==> src/rtl/seg_scan_decoder.sv <==
// Passive monitor for a two-group multiplexed seven-segment scan: recovers the
// eight displayed hex digits and presents them as one 32-bit word per complete frame.
module seg_scan_decoder #(
   parameter int unsigned STABLE_CYCLES = 4,
   parameter int unsigned CNT_W         = 8
) (
   input  logic        clk,
   input  logic        rst,
   input  logic [3:0]  an1,
   input  logic [3:0]  an2,
   input  logic [7:0]  seg1,
   input  logic [7:0]  seg2,
   output logic        frame_valid,
   output logic [31:0] frame_value,
   output logic [7:0]  frame_dp,
   output logic [7:0]  frame_bad
);

   localparam logic [CNT_W-1:0] STABLE = CNT_W'(STABLE_CYCLES);
   localparam logic [CNT_W-1:0] ONE    = CNT_W'(1);

   // Index [1] is the upper group (an1/seg1), index [0] the lower group.
   logic [23:0]            sync1_q, sync2_q;
   logic [1:0][11:0]       samp;
   logic [1:0][11:0]       prev_q, prev_d;
   logic [1:0][CNT_W-1:0]  cnt_q, cnt_d;
   logic [1:0]             cap;
   logic [1:0][2:0]        cap_slot;
   logic [1:0][4:0]        cap_glyph;
   logic [1:0]             cap_dp;

   logic [31:0] shadow_nib_q, shadow_nib_d;
   logic [7:0]  shadow_dp_q, shadow_dp_d;
   logic [7:0]  shadow_bad_q, shadow_bad_d;
   logic [7:0]  mask_q, mask_d;
   logic        frame_valid_d;
   logic [31:0] frame_value_d;
   logic [7:0]  frame_dp_d, frame_bad_d;

   function automatic logic [1:0] an_idx(input logic [3:0] an);
      an_idx = 2'd0;
      for (int i = 0; i < 4; i++) begin
         if (an[i]) an_idx = 2'(i);
      end
   endfunction

   // Returns {bad, nibble}; unknown glyphs decode to nibble 0 with bad set.
   function automatic logic [4:0] glyph_decode(input logic [6:0] s);
      case (s)
         7'h3F: glyph_decode = 5'h00;
         7'h06: glyph_decode = 5'h01;
         7'h5B: glyph_decode = 5'h02;
         7'h4F: glyph_decode = 5'h03;
         7'h66: glyph_decode = 5'h04;
         7'h6D: glyph_decode = 5'h05;
         7'h7D: glyph_decode = 5'h06;
         7'h07: glyph_decode = 5'h07;
         7'h7F: glyph_decode = 5'h08;
         7'h6F: glyph_decode = 5'h09;
         7'h77: glyph_decode = 5'h0A;
         7'h7C: glyph_decode = 5'h0B;
         7'h39: glyph_decode = 5'h0C;
         7'h5E: glyph_decode = 5'h0D;
         7'h79: glyph_decode = 5'h0E;
         7'h71: glyph_decode = 5'h0F;
         default: glyph_decode = 5'h10;
      endcase
   endfunction

   assign samp = sync2_q;

   // Per-group stability tracker; capture fires once when the count first hits STABLE.
   always_comb begin
      prev_d    = samp;
      cnt_d     = '0;
      cap       = '0;
      cap_slot  = '0;
      cap_glyph = '0;
      cap_dp    = '0;
      for (int g = 0; g < 2; g++) begin
         if ($onehot(samp[g][11:8])) begin
            if (samp[g] != prev_q[g]) begin
               cnt_d[g] = ONE;
            end else if (cnt_q[g] >= STABLE) begin
               cnt_d[g] = STABLE;
            end else begin
               cnt_d[g] = cnt_q[g] + ONE;
            end
            cap[g] = (cnt_d[g] == STABLE) &&
                     !((samp[g] == prev_q[g]) && (cnt_q[g] == STABLE));
         end
         cap_slot[g]  = {(g == 1), an_idx(samp[g][11:8])};
         cap_glyph[g] = glyph_decode(samp[g][6:0]);
         cap_dp[g]    = samp[g][7];
      end
   end

   // Frame assembler: copy out the cycle after the mask fills, captures still land.
   always_comb begin
      shadow_nib_d  = shadow_nib_q;
      shadow_dp_d   = shadow_dp_q;
      shadow_bad_d  = shadow_bad_q;
      mask_d        = (mask_q == 8'hFF) ? 8'h00 : mask_q;
      frame_valid_d = (mask_q == 8'hFF);
      frame_value_d = frame_value;
      frame_dp_d    = frame_dp;
      frame_bad_d   = frame_bad;
      if (frame_valid_d) begin
         frame_value_d = shadow_nib_q;
         frame_dp_d    = shadow_dp_q;
         frame_bad_d   = shadow_bad_q;
      end
      for (int g = 0; g < 2; g++) begin
         if (cap[g]) begin
            shadow_nib_d[cap_slot[g]*4 +: 4] = cap_glyph[g][3:0];
            shadow_bad_d[cap_slot[g]]        = cap_glyph[g][4];
            shadow_dp_d[cap_slot[g]]         = cap_dp[g];
            mask_d[cap_slot[g]]              = 1'b1;
         end
      end
   end

   always_ff @(posedge clk or negedge rst) begin
      if (!rst) begin
         sync1_q      <= '0;
         sync2_q      <= '0;
         prev_q       <= '0;
         cnt_q        <= '0;
         shadow_nib_q <= '0;
         shadow_dp_q  <= '0;
         shadow_bad_q <= '0;
         mask_q       <= '0;
         frame_valid  <= 1'b0;
         frame_value  <= '0;
         frame_dp     <= '0;
         frame_bad    <= '0;
      end else begin
         sync1_q      <= {an1, seg1, an2, seg2};
         sync2_q      <= sync1_q;
         prev_q       <= prev_d;
         cnt_q        <= cnt_d;
         shadow_nib_q <= shadow_nib_d;
         shadow_dp_q  <= shadow_dp_d;
         shadow_bad_q <= shadow_bad_d;
         mask_q       <= mask_d;
         frame_valid  <= frame_valid_d;
         frame_value  <= frame_value_d;
         frame_dp     <= frame_dp_d;
         frame_bad    <= frame_bad_d;
      end
   end

endmodule

==> config.mk <==
export PLATFORM = ihp-sg13g2
export DESIGN_NAME = seg_scan_decoder
export DESIGN_NICKNAME = d
export VERILOG_FILES = /design/src/rtl/seg_scan_decoder.sv
export SDC_FILE = /design/constraint.sdc
export NUM_CORES = 1
export LEC_CHECK = 0
export ABC_AREA = 1
export BUFFER_PORTS_ARGS = -buffer_cell sg13g2_buf_4
export CORE_MARGIN = 20
export CORE_UTILIZATION = 62
export DETAILED_ROUTE_END_ITERATION = 10
export PLACE_DENSITY_LB_ADDON = 0.12
export RECOVER_POWER = 100
export SYNTH_ARGS = -nofsm -noshare
export SYNTH_HDL_FRONTEND = slang
export SYNTH_SLANG_ARGS = --single-unit
export TNS_END_PERCENT = 1
==> constraint.sdc <==
create_clock -name clk -period 2.1 [get_ports clk]
set_input_delay 0.315 -clock clk [delete_from_list [all_inputs] [get_ports clk]]
set_output_delay 0.315 -clock clk [all_outputs]
set_load 0.03 [all_outputs]
==> results.toml, run 1 <==
[logic_synthesis]
syn_area_mm2 = 0.0134
ys_ff_latch = 183
syn_avg_cell_area_um2 = 20.4
ys_types = 27
synth_area_leaders = "dfrbpq_1, nand2_1, mux2_1"
syn_nets = 683
synthFlopType = "dfrbpq_1"
synth_top_area_cell = "dfrbpq_1"
yosysTopAreaCellShare = 0.668
synthTopCellsByCount = "dfrbpq_1, nand2_1, inv_1"
syn_inst = 657
seq_area_frac_synth = 0.668
yosysWarningCount = 1
synth_most_common_cell = "dfrbpq_1"

[clock_network]
post-cts-setup-buffers = 0
clkTransAtPathRegs_ns = 0.03
htreeDepth = 5
clkSinkCount = 183
cts_tree = "done"
post_cts_resized = 0
postCtsHoldBufs = 0
clk_latency_ns = 0.36
root_buffer = "buf_8"
numCtsBuffers = 49
clockBufferDepth = 3

[power]
power_density_mw_per_mm2 = 527
power.leakage_nw = 456
max-vdd-ir-drop_uv = 5720

[floorplan]
fp-row-count = 38
dieHeight_um = 187
dieArea_mm2 = 0.0350
core-area_mm2 = 0.0211
die_w_um = 187
taps = 0
io-pin-count = 75
start_util = 0.636

[critical_path]
start_kind = "flop"
critPathMaxStageDelay_ns = 0.23
path_delay_family = "simple AND/OR/NAND/NOR gates"
arrival_ns = 1.94
path_class = "flop to flop"
crit_path_cell_trace = "buf_1 > nor3_1 > inv_2 > o21ai_1 > nand2_1 > nor2b_1 > buf_1 > nand2_1 > nand2_1 > nand2_1"
critPathMaxFanout = 8
cpMaxStageDelayCell = "nand2_1"
path_buf_inv = 3
required_ns = 2.34
cpMostUsedCell = "nand2_1"
end_kind = "flop"

[outcome]
outcome = "finished with violations"
violations = "fanout limit"

[timing]
worstMarginPinSlew_ns = 0.319
fmax_mhz = 588
skew_ns = 0.00463
setup_viol = 0
drv_slew = 0
fin_setup_tns_ns = 0
drv_fanout = 1
rsz0062_at_grt = "no"
period_share = 0.810
slew_headroom = 0.873
final_hold_viol_count = 0
layout_min_cycle_time_ns = 1.70

[detailed_routing]
wl_metal4_um = 607
ant_nets = 0
wl_per_cell_um = 24.7
vias = 4904
drt-pass1-iter-count = 4
first_iter_violations = 293
wl_metal3_um = 8980
wl_um = 20100
vias_per_cell = 6.04
drt-metal2-wl_um = 10500
drc = 0

[final_layout]
nets = 831
drive_gt1_frac = 0.0677
nFillCells = 836
design_area_mm2 = 0.0157
diodes = 0
syn_to_final_growth_pct = 16.7

[hold_path]
min_path_type = "input port to flop"

[global_route]
grt_pass1_wl_um = 32500
grt_antenna_before_repair = 0
grt_pass1_vias = 5013
grt_use_total = 0.0801
grt_overflow = 0
grt_max_degree = 17

[placement]
hpwl_um = 14800
port-buffer-count = 74
placed_area_mm2 = 0.0145
place.gp.congestion = 0.505

[job]
drv_cap = 0
[sequential cells by signal (all words and copies together), names as in the netlist, 24 cells and up]
name          count
sync1_q          24
shadow_nib_q     32
prev_d           24
prev_q           24
frame_value      32
[logic make-up after synthesis]
| logic type | count (synthesis) | synth area share |
|---|---|---|
| mux | 36 | 0.0486 |
| simple gates | 293 | 0.178 |
| compound gates | 44 | 0.0304 |
| buf+inv | 73 | 0.0451 |
| xor+xnor | 28 | 0.0303 |
| flops | 183 | 0.668 |
[per-layer routing]
| metal | up-vias | share of wire | global-route usage |
|---|---|---|---|
| Metal5 | - | 0 | 0 |
| Metal4 | 0 | 0.030 | 0.000519 |
| Metal3 | 123 | 0.45 | 0.127 |
| Metal2 | 2197 | 0.52 | 0.201 |
| Metal1 | 2584 | - | - |
[worst paths after layout]
check | from | to | slack [ns] | depth (start not counted)
setup / recovery | prev_d[10] | shadow_nib_q[11] | 0.40 | 10
hold / removal | seg1[7] | sync1_q[19] | 0.17 | 1
setup reg to reg | prev_d[10] | shadow_nib_q[11] | 0.40 | 10
hold reg to reg | sync1_q[14] | prev_d[14] | 0.19 | 0
max in group asynchronous | rst | shadow_nib_q[2] | 1.01 | 4
min in group asynchronous | rst | prev_d[0] | 0.50 | 2
[power by group]
group / switching (W) / internal, W
Sequential: 0.0000318 / 0.00474
Clock: 0.00105 / 0.00227
Combinational: 0.000104 / 0.0000622
[cell type report]
class | instances | area [um^2] | area share
flip-flops and latches | 183 | 8960 | 0.572
multi-input cells | 401 | 3820 | 0.244
clock buffers | 49 | 1500 | 0.0960
repair buffers | 126 | 1090 | 0.0695
inverters | 44 | 241 | 0.0154
clock inverters | 9 | 49.0 | 0.00313
[metrics by stage]
step	std cells	total power (W)	setup slack (ns)	hold slack [ns]	util
2_1_floorplan	657	0.00489	0.915	0.184	-
4_1_cts	812	0.00830	0.471	0.0180	0.762
5_1_grt	812	0.00847	0.180	0.140	0.743
3_3_place_gp	754	0.00497	0.563	0.184	0.688
6_report	812	0.00826	0.399	0.167	0.743
3_5_place_dp	754	0.00498	0.516	0.184	0.688
[placed cells by master (no fill, tap or decap), types with 6 or more instances in the layout]
cell and instances:
dlygate4sd2_1 24, nor3_1 18, nand3_1 32, buf_1 102
xor2_1 6, xnor2_1 22, nand4_1 16, a21oi_1 7
nor2_1 36, buf_16 16, nand2_1 169, o21ai_1 34
inv_1 52, buf_8 33, dfrbpq_1 183, mux2_1 36
Power figures use the tool's default switching activity.
==> run 2, diff against run 1 <==
- CORE_UTILIZATION: 62 -> 57
- clock period: 2.1 -> 1.7 ns (I/O delays scaled with it)
==> results.toml, run 2 (synthesized netlist as in run 1, its figures left out) <==
[global_route]
grt_overflow = 0
grt_pass1_wl_um = 34100
grt_antenna_before_repair = 0
grt_max_degree = 17
grt_use_total = 0.0778
grt_pass1_vias = 5293

[power]
power_w = 0.0103
power_density_mw_per_mm2 = 634
max-vdd-ir-drop_uv = 8400
power.leakage_nw = 521

[placement]
port-buffer-count = 74
placed_area_mm2 = 0.0146
hpwl_um = 15200
place.gp.congestion = 0.518
pre_cts_slack_ns = 0.141

[critical_path]
required_ns = 1.94
end_kind = "flop"
start_kind = "flop"
path_class = "flop to flop"
critPathMaxFanout = 7
arrival_ns = 1.73

[detailed_routing]
vias_per_cell = 5.93
drc = 0
vias = 5022
drt-pass1-iter-count = 4
ant_nets = 0
first_iter_violations = 263
wl_um = 20700
wl_per_cell_um = 24.4

[final_layout]
final_cell_mix = "dfrbpq_1, nand2_1, buf_1"
syn_to_final_growth_pct = 20.5
diodes = 0
nFillCells = 956
nets = 866
design_area_mm2 = 0.0162
drive_gt1_frac = 0.0756
final_common_cell = "dfrbpq_1"
biggestRegsByFlops = "frame_value (32), shadow_nib_q (32)"

[floorplan]
dieArea_mm2 = 0.0374
fp-row-count = 39
start_util = 0.595
taps = 0
io-pin-count = 75
core-area_mm2 = 0.0226
dieHeight_um = 193
die_w_um = 193

[timing]
setup_ws_ns = 0.210
fin_setup_tns_ns = 0
drv_slew = 0
rsz0062_at_grt = "no"
final_hold_viol_count = 0
skew_ns = 0.00603
setup_viol = 0
fmax_mhz = 671
drv_fanout = 1
layout_min_cycle_time_ns = 1.49
worstMarginPinSlew_ns = 0.284
slew_headroom = 0.887
period_share = 0.876

[job]
drv_cap = 0

[clock_network]
clockBufferDepth = 3
clkSinkCount = 183
htreeDepth = 5
clkTransAtPathRegs_ns = 0.03
numCtsBuffers = 49
root_buffer = "buf_8"
clk_latency_ns = 0.37
cts_tree = "done"

[outcome]
violations = "fanout limit"
outcome = "finished with violations"

[hold_path]
min_path_type = "flop to flop"
## run 2: changes by cell type in the layout (fill, tap and decap cells not counted), sizes merged
cell	change
dlygate4sd3	+24
buf	+11
## run 2: layout make-up
type,count,area [um^2],share of cell area
repair buffers,161,1560,0.0966
flip-flops and latches,183,8970,0.554
clock buffers,49,1500,0.0930
inverters,44,241,0.0149
multi-input cells,401,3850,0.238
clock inverters,9,49.0,0.00303
## run 2: worst paths after layout
check,startpoint,endpoint,slack (ns),cells after the start
worst max-delay path,prev_d[17],shadow_nib_q[27],0.21,10
worst min-delay path,sync1_q[22],prev_d[22],0.19,0
worst max register to register,prev_d[17],shadow_nib_q[27],0.21,10
worst min register to register,sync1_q[22],prev_d[22],0.19,0
max in group asynchronous,rst,shadow_nib_q[8],0.76,4
min in group asynchronous,rst,sync1_q[20],0.37,2
## run 2: per-stage QoR
| step | utilization | hold WS, ns | instances |
|---|---|---|---|
| 2_1_floorplan | - | 0.184 | 657 |
| 3_3_place_gp | 0.647 | 0.184 | 762 |
| 3_5_place_dp | 0.647 | 0.184 | 762 |
| 4_1_cts | 0.734 | 0.190 | 844 |
| 5_1_grt | 0.717 | 0.194 | 847 |
| 6_report | 0.717 | 0.191 | 847 |
## run 2: layer usage
layer / share of wire / track usage / wire (um)
Metal3: 0.45 / 0.123 / 9220
Metal4: 0.021 / 0 / 435
Metal5: 0 / 0 / 0
Metal2: 0.53 / 0.196 / 11000
## run 2: timing repair
item / CTS / global route
hold buffers: 24 / 0
setup buffers: 0 / 3
gates resized for setup: 0 / 2
endpoints found under the hold margin: 24 / 0
setup endpoints to repair: 0 / 5
## run 2: report_power, final
| part | internal [W] | total, W | switching, W |
|---|---|---|---|
| clock network | 0.00281 | 0.00412 | 0.00131 |
| logic | 0.000108 | 0.000239 | 0.000130 |
| registers | 0.00586 | 0.00590 | 0.0000410 |
## run 2: critical path, cell delays in order, from the launching register on
cell and delay, ns:
dfrbpq_1 0.24, xnor2_1 0.12, nand2_1 0.06, nor2_1 0.08
nand3_1 0.20, nor2_1 0.10, nand2_1 0.10, nor2b_2 0.16
buf_1 0.18, nand2_1 0.07, o21ai_1 0.04
==> run 3, diff against run 2 <==
- ABC_AREA: 1 -> unset
==> results.toml, run 3 <==
[clock_network]
clockBufferDepth = 3
cts_tree = "done"
clkTransAtPathRegs_ns = 0.03
clkSinkCount = 183
post-cts-setup-buffers = 0
clk_latency_ns = 0.37
numCtsBuffers = 49
htreeDepth = 5
root_buffer = "buf_8"

[logic_synthesis]
synth_mux_area_frac = 0.129
seq_area_frac_synth = 0.678
synthTopCellsByCount = "dfrbpq_1, mux2_1, xnor2_1"
synth_area_leaders = "dfrbpq_1, mux2_1, xnor2_1"
yosysWarningCount = 1
synth-compound-area-share = 0.0427
synth_most_common_cell = "dfrbpq_1"
ys_types = 33
syn_avg_cell_area_um2 = 24.9
synth_top_area_cell = "dfrbpq_1"
syn_nets = 557
synth_xor_area_frac = 0.0319
synthFlopType = "dfrbpq_1"
syn_area_mm2 = 0.0132
ys_ff_latch = 183
yosysTopAreaCellShare = 0.678
synth_comb_area_leader = "multiplexers"
syn_inst = 531
synthSimpleGateAreaFrac = 0.0910

[timing]
rsz0062_at_grt = "no"
fin_setup_tns_ns = 0
skew_ns = 0.00785
fmax_mhz = 650
worstMarginPinSlew_ns = 0.391
drv_fanout = 1
setup_viol = 0
period_share = 0.905
final_hold_viol_count = 0
layout_min_cycle_time_ns = 1.54
drv_slew = 0
slew_headroom = 0.844

[detailed_routing]
wl_per_cell_um = 27.1
first_iter_violations = 171
vias_per_cell = 6.17
drt-pass1-iter-count = 4
wl_metal3_um = 9190
vias = 4442
drt-metal2-wl_um = 10100
wl_um = 19500
drc = 0
wl_metal4_um = 246
ant_nets = 0

[power]
power.leakage_nw = 526
max-vdd-ir-drop_uv = 10200
power_density_mw_per_mm2 = 641

[final_layout]
syn_to_final_growth_pct = 21.2
post-route-util = 0.716
diodes = 0
final_common_cell = "dfrbpq_1"
final_cell_mix = "dfrbpq_1, buf_1, mux2_1"
biggestRegsByFlops = "frame_value (32), shadow_nib_q (32)"
nets = 739
multi_input_area_mm2 = 0.00388
nFillCells = 891
drive_gt1_frac = 0.0792
regArea_mm2 = 0.00896

[critical_path]
path_class = "flop to flop"
start_kind = "flop"
reg2reg_depth = 7
critPathMaxFanout = 8
arrival_ns = 1.79
required_ns = 1.96
end_kind = "flop"

[job]
drv_cap = 0

[floorplan]
fp-row-count = 39
io-pin-count = 75
dieHeight_um = 192
dieArea_mm2 = 0.0370
start_util = 0.591
taps = 0
core-area_mm2 = 0.0224
die_w_um = 192

[hold_path]
min_path_cells = 0
min_path_type = "flop to flop"

[outcome]
violations = "fanout limit"
outcome = "finished with violations"

[placement]
place.gp.congestion = 0.524
hpwl_um = 14300
port-buffer-count = 74

[global_route]
grt_antenna_before_repair = 0
grt_use_total = 0.0732
grt_overflow = 0
grt_pass1_wl_um = 31300
grt_pass1_vias = 4762
grt_max_degree = 17
[run 3: cell types whose count changed in the layout (fill, tap and decap cells not counted), moves of 9 or more]
| cell | before | now |
|---|---|---|
| nand2_1 | 165 | 25 |
| nor2_1 | 36 | 19 |
| inv_1 | 52 | 21 |
| mux2_1 | 36 | 94 |
| o21ai_1 | 34 | 25 |
| nand3_1 | 32 | 6 |
[run 3: logic make-up after synthesis]
logic type             Yosys count
XOR/XNOR                        29
buffers and inverters           41
AO/OA/AOI/OAI                   57
flip-flops                     183
AND/OR/NAND/NOR                127
multiplexers                    94
[run 3: repair_timing]
item                      4_1_cts  5_1_grt
hold endpoints to repair       24        0
gates resized for setup         0        0
hold buffers                   24        0
[run 3: worst max-delay path, cell delays in order, from the launching register on]
cell      delay, ns
dfrbpq_1       0.26
xnor2_1        0.13
nand4_1        0.15
nor3_2         0.19
nand2_2        0.16
nor4_2         0.18
buf_1          0.17
mux2_1         0.18
[run 3: power breakdown]
part	internal (W)	switching (W)
combinational	0.000122	0.000146
sequential	0.00586	0.0000378
clock	0.00281	0.00130
[run 3: metal layers]
| layer | part of all wire | vias up | GRT usage |
|---|---|---|---|
| Metal1 | - | 2363 | - |
| Metal2 | 0.52 | 2012 | 0.177 |
| Metal3 | 0.47 | 67 | 0.122 |
| Metal4 | 0.013 | 0 | 0 |
| Metal5 | 0 | - | 0 |
[run 3: layout make-up]
class                   count  area share
flip-flops and latches    183       0.560
multi-input cells         307       0.242
clock inverters             9     0.00306
repair buffers            160      0.0970
inverters                  12     0.00408
clock buffers              49      0.0939
[run 3: path summary, 6_finish.rpt]
path                                  from         endpoint  slack [ns]
worst max-delay path             prev_d[5]   shadow_dp_q[0]        0.16
worst min-delay path            sync1_q[5]        prev_d[5]        0.19
worst max register to register   prev_d[5]   shadow_dp_q[0]        0.16
worst min register to register  sync1_q[5]        prev_d[5]        0.19
max in group asynchronous              rst      sync1_q[12]        0.76
min in group asynchronous              rst  shadow_nib_q[7]        0.21
[run 3: per-stage QoR]
stage          hold WS, ns  setup slack, ns  cells  cell area (um^2)  total power [W]
2_1_floorplan        0.184            0.269    531             13200          0.00606
3_3_place_gp         0.184            0.198    638             14500          0.00618
3_5_place_dp         0.184            0.170    638             14500          0.00619
4_1_cts             0.0993            0.159    720             16400           0.0103
5_1_grt              0.191           0.0322    720             16000           0.0105
6_report             0.187            0.161    720             16000           0.0103
